**config.mk**
```make
export PLATFORM = asap7
export DESIGN_NAME = conv_filter_accumulator
export DESIGN_NICKNAME = d
export VERILOG_FILES = /design/src/rtl/conv_filter_accumulator.sv
export SDC_FILE = /design/constraint.sdc
export NUM_CORES = 2
export LEC_CHECK = 0
export BUFFER_PORTS_ARGS = -buffer_cell BUFx2_ASAP7_75t_R
export CORE_ASPECT_RATIO = 1.4
export CORE_MARGIN = 2
export CORE_UTILIZATION = 48
export CORNER = TC
export CTS_BUF_LIST = BUFx8_ASAP7_75t_R BUFx16f_ASAP7_75t_R
export DETAILED_ROUTE_END_ITERATION = 6
export GPL_TIMING_DRIVEN = 1
export PLACE_DENSITY_LB_ADDON = 0.2
export REMOVE_ABC_BUFFERS = 1
export SYNTH_ARGS = -nofsm -noshare
export SYNTH_HDL_FRONTEND = slang
export SYNTH_SLANG_ARGS = --single-unit
```
**constraint.sdc**
```tcl
# times in ps, capacitances in fF
create_clock -name clk -period 4630 [get_ports clk]
set_input_delay 463 -clock clk [delete_from_list [all_inputs] [get_ports clk]]
set_output_delay 463 -clock clk [all_outputs]
set_load 0.5 [all_outputs]
```
**src/rtl/conv_filter_accumulator.sv**
```systemverilog
// Conv MAC sequencer: captures one multi-channel KxK window, pulls each (filter, channel)
// kernel from the weight ROM and emits one signed dot-product sum per filter.
module conv_filter_accumulator #(
  parameter int NUM_FILTERS    = 3,
  parameter int INPUT_CHANNELS = 3,
  parameter int KERNEL_SIZE    = 3,
  parameter int DATA_WIDTH     = 16,
  parameter int WEIGHT_WIDTH   = 16,
  parameter int ACC_WIDTH      = 40,
  localparam int T  = KERNEL_SIZE * KERNEL_SIZE,
  localparam int FW = (NUM_FILTERS > 1) ? $clog2(NUM_FILTERS) : 1,
  localparam int CW = (INPUT_CHANNELS > 1) ? $clog2(INPUT_CHANNELS) : 1
) (
  input  logic                                   clk,
  input  logic                                   rst_n,
  input  logic                                   start,
  input  logic [INPUT_CHANNELS*T*DATA_WIDTH-1:0] window_in,
  output logic                                   busy,
  output logic [FW-1:0]                          w_filter_idx,
  output logic [CW-1:0]                          w_channel_idx,
  output logic                                   w_read_enable,
  input  logic [T*WEIGHT_WIDTH-1:0]              w_flat,
  input  logic                                   w_valid,
  output logic [ACC_WIDTH-1:0]                   result,
  output logic [FW-1:0]                          result_filter_idx,
  output logic                                   result_valid,
  output logic                                   done
);

  localparam int TW = (T > 1) ? $clog2(T) : 1;
  localparam int PW = DATA_WIDTH + WEIGHT_WIDTH;
  localparam int MW = (ACC_WIDTH > PW) ? ACC_WIDTH : PW;

  typedef enum logic [2:0] {S_IDLE, S_REQ, S_WAIT, S_MAC, S_EMIT, S_FIN} state_t;

  state_t                        state_q, state_d;
  logic signed [DATA_WIDTH-1:0]   win_in_arr [INPUT_CHANNELS][T];
  logic signed [DATA_WIDTH-1:0]   win_q      [INPUT_CHANNELS][T];
  logic signed [DATA_WIDTH-1:0]   win_d      [INPUT_CHANNELS][T];
  logic signed [WEIGHT_WIDTH-1:0] kern_in_arr [T];
  logic signed [WEIGHT_WIDTH-1:0] kern_q      [T];
  logic signed [WEIGHT_WIDTH-1:0] kern_d      [T];
  logic [FW-1:0]                 f_q, f_d;
  logic [CW-1:0]                 c_q, c_d;
  logic [TW-1:0]                 tap_q, tap_d;
  logic                          wait_first_q, wait_first_d;
  logic signed [ACC_WIDTH-1:0]   acc_q, acc_d;
  logic signed [ACC_WIDTH-1:0]   result_q, result_d;
  logic [FW-1:0]                 res_idx_q, res_idx_d;
  logic                          result_valid_q, result_valid_d;
  logic                          done_q, done_d;
  logic signed [MW-1:0]          a_ext, b_ext, prod;

  genvar gi, gj;
  generate
    for (gi = 0; gi < INPUT_CHANNELS; gi++) begin : g_win_ch
      for (gj = 0; gj < T; gj++) begin : g_win_tap
        assign win_in_arr[gi][gj] = window_in[(gi*T+gj+1)*DATA_WIDTH-1 -: DATA_WIDTH];
      end
    end
    for (gi = 0; gi < T; gi++) begin : g_kern_tap
      assign kern_in_arr[gi] = w_flat[(gi+1)*WEIGHT_WIDTH-1 -: WEIGHT_WIDTH];
    end
  endgenerate

  // Operands are sign-extended before multiplying so the full product survives; the
  // accumulator then wraps naturally at ACC_WIDTH.
  always_comb begin
    a_ext = MW'(win_q[c_q][tap_q]);
    b_ext = MW'(kern_q[tap_q]);
    prod  = a_ext * b_ext;
  end

  always_comb begin
    state_d        = state_q;
    win_d          = win_q;
    kern_d         = kern_q;
    f_d            = f_q;
    c_d            = c_q;
    tap_d          = tap_q;
    wait_first_d   = wait_first_q;
    acc_d          = acc_q;
    result_d       = result_q;
    res_idx_d      = res_idx_q;
    result_valid_d = 1'b0;
    done_d         = 1'b0;
    unique case (state_q)
      S_IDLE: begin
        if (start) begin
          win_d   = win_in_arr;
          f_d     = '0;
          c_d     = '0;
          tap_d   = '0;
          acc_d   = '0;
          state_d = S_REQ;
        end
      end
      S_REQ: begin
        wait_first_d = 1'b1;
        state_d      = S_WAIT;
      end
      S_WAIT: begin
        // The ROM may still be showing valid from the previous read on the first cycle.
        if (wait_first_q) begin
          wait_first_d = 1'b0;
        end else if (w_valid) begin
          kern_d  = kern_in_arr;
          tap_d   = '0;
          state_d = S_MAC;
        end
      end
      S_MAC: begin
        acc_d = acc_q + prod[ACC_WIDTH-1:0];
        if (tap_q == TW'(T - 1)) begin
          tap_d = '0;
          if (c_q == CW'(INPUT_CHANNELS - 1)) begin
            state_d = S_EMIT;
          end else begin
            c_d     = c_q + CW'(1);
            state_d = S_REQ;
          end
        end else begin
          tap_d = tap_q + TW'(1);
        end
      end
      S_EMIT: begin
        result_d       = acc_q;
        res_idx_d      = f_q;
        result_valid_d = 1'b1;
        acc_d          = '0;
        c_d            = '0;
        if (f_q == FW'(NUM_FILTERS - 1)) begin
          state_d = S_FIN;
        end else begin
          f_d     = f_q + FW'(1);
          state_d = S_REQ;
        end
      end
      S_FIN: begin
        done_d  = 1'b1;
        state_d = S_IDLE;
      end
      default: state_d = S_IDLE;
    endcase
  end

  always_ff @(posedge clk or negedge rst_n) begin
    if (!rst_n) begin
      state_q        <= S_IDLE;
      for (int c = 0; c < INPUT_CHANNELS; c++) begin
        for (int i = 0; i < T; i++) begin
          win_q[c][i] <= '0;
        end
      end
      for (int i = 0; i < T; i++) begin
        kern_q[i] <= '0;
      end
      f_q            <= '0;
      c_q            <= '0;
      tap_q          <= '0;
      wait_first_q   <= 1'b0;
      acc_q          <= '0;
      result_q       <= '0;
      res_idx_q      <= '0;
      result_valid_q <= 1'b0;
      done_q         <= 1'b0;
    end else begin
      state_q        <= state_d;
      win_q          <= win_d;
      kern_q         <= kern_d;
      f_q            <= f_d;
      c_q            <= c_d;
      tap_q          <= tap_d;
      wait_first_q   <= wait_first_d;
      acc_q          <= acc_d;
      result_q       <= result_d;
      res_idx_q      <= res_idx_d;
      result_valid_q <= result_valid_d;
      done_q         <= done_d;
    end
  end

  assign busy              = (state_q != S_IDLE);
  assign w_read_enable     = (state_q == S_REQ);
  assign w_filter_idx      = f_q;
  assign w_channel_idx     = c_q;
  assign result            = result_q;
  assign result_filter_idx = res_idx_q;
  assign result_valid      = result_valid_q;
  assign done              = done_q;

endmodule

```
# Yosys cells after proc, flatten, opt, wreduce, memory -nomap -nowiden
# Index checks and enable logic that the tools add are counted.
[word_totals] ff_bits=672 inputBits=580 output_inout_bits=50 word_cells=115
[op_classes] eq_ne=14 n_lt_le_gt_ge=2 addsub=4 n_mul=1 bitwise=3 mux=32 n_reduce_logical=13
[ops] operator="$bmux W144 S2" count=1
[ops] operator="$mux W144" count=2
[ops] operator="$bmux W16 S4" count=2
[ops] operator="$pmux W40 S3" count=1
[ops] operator="$mux W16" count=4
[ops] operator="$add A40 B40 Y40" count=1
[ops] operator="$mux W40" count=1
[ops] operator="$mul A16 B16 Y32" count=1
[ops] operator="$mux W3" count=6
[ops] operator="$mux W4" count=4
[ops] operator="$pmux W3 S5" count=1
[ops] operator="$ne A2 B2 Y1 const B" count=6
[ops] operator="$pmux W4 S3" count=1
[ops] operator="$reduce_and A4 Y1" count=3
[ops] operator="$reduce_bool A3 Y1" count=3
[ops] operator="$mux W2" count=4
[ops] operator="$eq A3 B2 Y1 const B" count=2
[ops] operator="$eq A3 B3 Y1 const B" count=2
[ops] operator="$pmux W2 S3" count=1
[ops] operator="$reduce_and A3 Y1" count=2
[ops] operator="$ge A5 B5 Y1 const B" count=1
[ops] operator="$not A4 Y5" count=1
[ops] operator="$add A2 B1 Y2 const B" count=2
[ops] operator="$add A4 B1 Y4 const B" count=1
[ops] operator="other kinds (12)" count=16

# Logic depth before layout (Yosys ltp)
[logic_depth] word_depth=10 mapped_depth=44 mapped_depth_nobuf=38

# Least setup slack after synthesis
# OpenSTA, ideal clock, no wires.
[synth_timing] path_type="register to register" startpoint="register c_q[0], in the netlist w_channel_idx[0]" endpoint="register acc_q[37]" arrival_ps=1559.8 setup_time_ps=21.4 path_slack_ps=3048.9 required_time_ps=4608.6 path_buffers=8 period_less_slack_ps=1581.1 stages_incl_launch_ff=41 path_cell_list="DFFASRHQNx1 BUFx3 BUFx3 BUFx3 NAND2x2 BUFx2 BUFx2 BUFx2 OAI22x1 AO32x1 BUFx2 BUFx2 NAND2x1 FAx1 FAx1 OR3x1 INVx1 FAx1 [... 5 more ...] INVx1 MAJx2 MAJx2 FAx1 INVx1 OA31x2 OA31x2 MAJx2 OA31x2 OA221x2 OA211x2 OA22x2 OA211x2 MAJx2 OR5x1 OR3x1 NAND2x1 AO221x1"
[synth_between] elab_chain_cells=10
[synth_lines] item="start, declared" line="44" source="logic [CW-1:0] c_q, c_d;"
[synth_lines] item="start signal, assigned" line="159" source="c_q <= '0;"
[synth_lines] item="start signal, assigned" line="172" source="c_q <= c_d;"
[synth_lines] item="$not A2 Y3 (implied by the code)" line="69" source="a_ext = MW'(win_q[c_q][tap_q]);"
[synth_lines] item="$bmux W144 S2" line="69"
[synth_lines] item="$mux W144 (implied by the code) (2 in a row)" line="69"
[synth_lines] item="$bmux W16 S4" line="69"
[synth_lines] item="$mux W16 (implied by the code) (2 in a row)" line="69"
[synth_lines] item="$mul A16 B16 Y32" line="71" source="prod = a_ext * b_ext;"
[synth_lines] item="$add A40 B40 Y40" line="113" source="acc_d = acc_q + prod[ACC_WIDTH-1:0];"
[synth_lines] item="$pmux W40 S3" line="87" source="unique case (state_q)"
[synth_lines] item="end signal, assigned" line="162" source="acc_q <= '0;"
[synth_lines] item="end signal, assigned" line="175" source="acc_q <= acc_d;"
[synth_lines] item="end, declared" line="47" source="logic signed [ACC_WIDTH-1:0] acc_q, acc_d;"
# Every way passes these cells. The select of a mux whose other input is x is not followed.
# A chain may end at the register's enable or synchronous reset.

# Final worst setup path
# Ends and elaborated chain as after synthesis.

==> metrics.md <==
| Metric | Value |
|---|---|
| Outcome | complete, but fails checks |
| Failing checks | max-slew violations |
| Ys async rst share | 1.00 |
| Dpl cells | 6246 |
| Port-buffer cells | 629 |
| Die area | 1690 um2 |
| DR vias | 47800 |
| Fill cells | 7405 |
| Top FF cell, synth | DFFASRHQNx1 |
| CP max stage delay | 120 ps |
| Final std cells w/o fill | 6314 |
| Hold-fix buffers, CTS | 0 |
| Share of cells above drive strength 1 | 0.271 |
| Slew Limit Fails | 14 |
| Critical Path RT | 4696 ps |
| Yosys top cell by area | DFFASRHQNx1 |
| Worst hold path class | flop to flop |
| Reg2reg end | acc_q[37]$_DFFE_PN0P_ |
| Clk slew on worst S/H paths | 18 ps |
| Core ar. | 1360 um2 |
| Root Driver | BUFx16f |
| CTS buffer count | 37 |
| # diodes | 0 |
| Top cell type's share of synthesized area | 0.386 |
| Worst path bufs/invs | 7 |
| Die X | 35.3 um |
| Cell class contributing the biggest share of worst-path delay | adder cells |
| Total track usage | 0.124 |
| First-pass GRT wire length | 26200 um |
| Nets | 6705 |
| Post-CTS sizing | 0 |
| Synth warnings | 1 |
| Num rows | 161 |
| CP Class | flop to flop |
| Hold EP | acc_q[6]$_DFFE_PN0P_ |
| Drt first pass iters | 6 |
| Max Freq | 532 MHz |
| DR vias/cell | 7.57 |
| Min cycle time layout | 1879 ps |
| Most common cell in the synthesized netlist | AO21x1 |
| Type of origin of the critical path | flop |
| CTS max path bufs | 3 |
| Setup tns final | 0 ps |
| Crit path DAT | 1945 ps |
| Vias in the first global route | 42700 |
| Routed WL | 17900 um |
| Detail Route Antenna Nets | 0 |
| RePlAce Congestion | 0.587 |
| Critical-path maximum fanout | 87 |
| Hold path cells | 1 |
| R2R setup slack | 2751 ps |
| Gate count of the mapped netlist | 4842 |
| # setup viols final | 0 |
| Clock Skew | 11.9 ps |
| Reg2reg start | w_channel_idx[0]$_DFFE_PN0P_ |
| Ranking of synthesized cells by area | DFFASRHQNx1, AO21x1, NOR2x1, FAx1, AND2x2 |
| Dpl ws | 2771 ps |
| Largest net degree at the start of global routing | 155 |
| Netlist cell types | 50 |
| DIE HEIGHT | 47.9 um |
| Slew @ Worst Pin | 324 ps |
| Seq cells post-synth | 672 |
| Slowest-stage cell, CP | FAx1 |
| RSZ-0062 raised after global routing | no |
| DR iter-0 viols | 1743 |
| # DRC | 0 |
| TritonCTS clock tree | built |
| FF-to-FF path depth | 37 |
| Critical Path Sink Type | flop |
| Post-DP HPWL | 13500 um |
| Most common library cells after synthesis | AO21x1, DFFASRHQNx1, NOR2x1, INVx1, BUFx2 |
| Part of the Yosys area used for sequential elements | 0.386 |
| Average routed wire per standard cell | 2.83 um |
| Mapped Area | 659 um2 |
| Post-CTS Repair Setup Buffers | 0 |
| Syn-to-layout area delta | 12.8% |
| Total gr overflow | 0 |
| Final worst path period share | 0.406 |
| H-tree Lvls | 2 |
| Starting Density | 0.485 |
| Relative slew slack | -0.0134 |
| Min-Delay Startpoint | acc_q[6]$_DFFE_PN0P_ |
| Avg Synthesized Cell Area | 0.136 um2 |
| Maxcap violations | 0 |
| Crit path top cell by count | FAx1 |
| Final Hold Fails | 0 |
| Worst setup margin | 2751 ps |
| Skew-Pair Late Insertion Delay | 89 ps |
| I/O pin cnt | 630 |
| Clock sink count | 672 |
## cell type report
| cell class | count | area, um2 | share of cell area |
|---|---|---|---|
| Timing Repair Buffer | 690 | 54.0 | 0.0727 |
| Clock inverter | 21 | 2.84 | 0.00382 |
| Sequential cell | 672 | 255 | 0.343 |
| Tie cell | 672 | 29.4 | 0.0395 |
| Tap cell | 403 | 11.8 | 0.0158 |
| Clock buffer | 42 | 12.7 | 0.0171 |
| Multi-Input combinational cell | 3256 | 354 | 0.475 |
| Inverter | 558 | 24.6 | 0.0330 |
## how the worst max path moves through the flow
stage | slack, ps | end | startpoint | depth (start not counted)
floorplan | 1572 | win_q[0]$_DFFE_PN0P_ | start | 3
global placement | 2788 | acc_q[37]$_DFFE_PN0P_ | w_channel_idx[0]$_DFFE_PN0P_ | 37
detailed placement | 2771 | acc_q[37]$_DFFE_PN0P_ | w_channel_idx[0]$_DFFE_PN0P_ | 37
CTS | 2768 | acc_q[37]$_DFFE_PN0P_ | w_channel_idx[0]$_DFFE_PN0P_ | 37
global route | 2678 | acc_q[37]$_DFFE_PN0P_ | w_channel_idx[0]$_DFFE_PN0P_ | 37
finish | 2751 | acc_q[37]$_DFFE_PN0P_ | w_channel_idx[0]$_DFFE_PN0P_ | 37
## state kept, by name, indices dropped and copies added (netlist names), 2 cells and up
signal             cells
result                40
win_q                432
acc_q                 40
result_filter_idx      2
w_filter_idx           2
kern_q               144
tap_q                  4
state_q                3
w_channel_idx          2
## cells in the final DEF (no fill, tap or decap), types with 42 or more instances in the layout
cell	instances
AO21x1	731
DFFASRHQNx1	672
TIEHIx1	672
BUFx2	628
NOR2x1	561
INVx1	554
AND2x2	294
NAND2x1	274
FAx1	238
AND3x1	164
XNOR2x2	119
OA211x2	108
OA21x2	107
OAI22x1	94
OR3x1	75
XOR2x2	61
OAI21x1	58
OR2x2	50
MAJx2	49
BUFx3	42
## routing by layer
layer,global-route usage,share of wire,wire length [um],vias to the layer above
M7,0,0.00011,2,-
M6,0,0,0,4
M5,0.0330,0.046,826,10
M4,0.0593,0.16,2820,440
M3,0.239,0.46,8310,3602
M2,0.282,0.33,5940,27000
M1,-,-,-,16800
## kinds of logic (layout without fill, tap and decap cells)
kind of cell,after synthesis,after routing,share of synthesized area
AOI/OAI and AO/OA,1294,1294,0.207
DFF,672,672,0.386
and+or+nand+nor,1490,1490,0.201
adders and majority gates,287,287,0.0834
xor gates and xnor gates,185,185,0.0451
other,1,672,0.0000663
buffers and inverters,913,1311,0.0773
## stage by stage
stage,utilization,cell area [um2],hold slack [ps]
6_report,0.547,744,58.0
5_1_grt,0.547,744,59.1
4_1_cts,0.546,741,57.7
3_5_place_dp,0.534,726,57.9
3_3_place_gp,0.534,726,57.6
2_1_floorplan,-,662,55.8
Power is left out: the tool's default activity adds up to more than one toggle a clock period on the data nets, which glitch-free logic cannot reach.
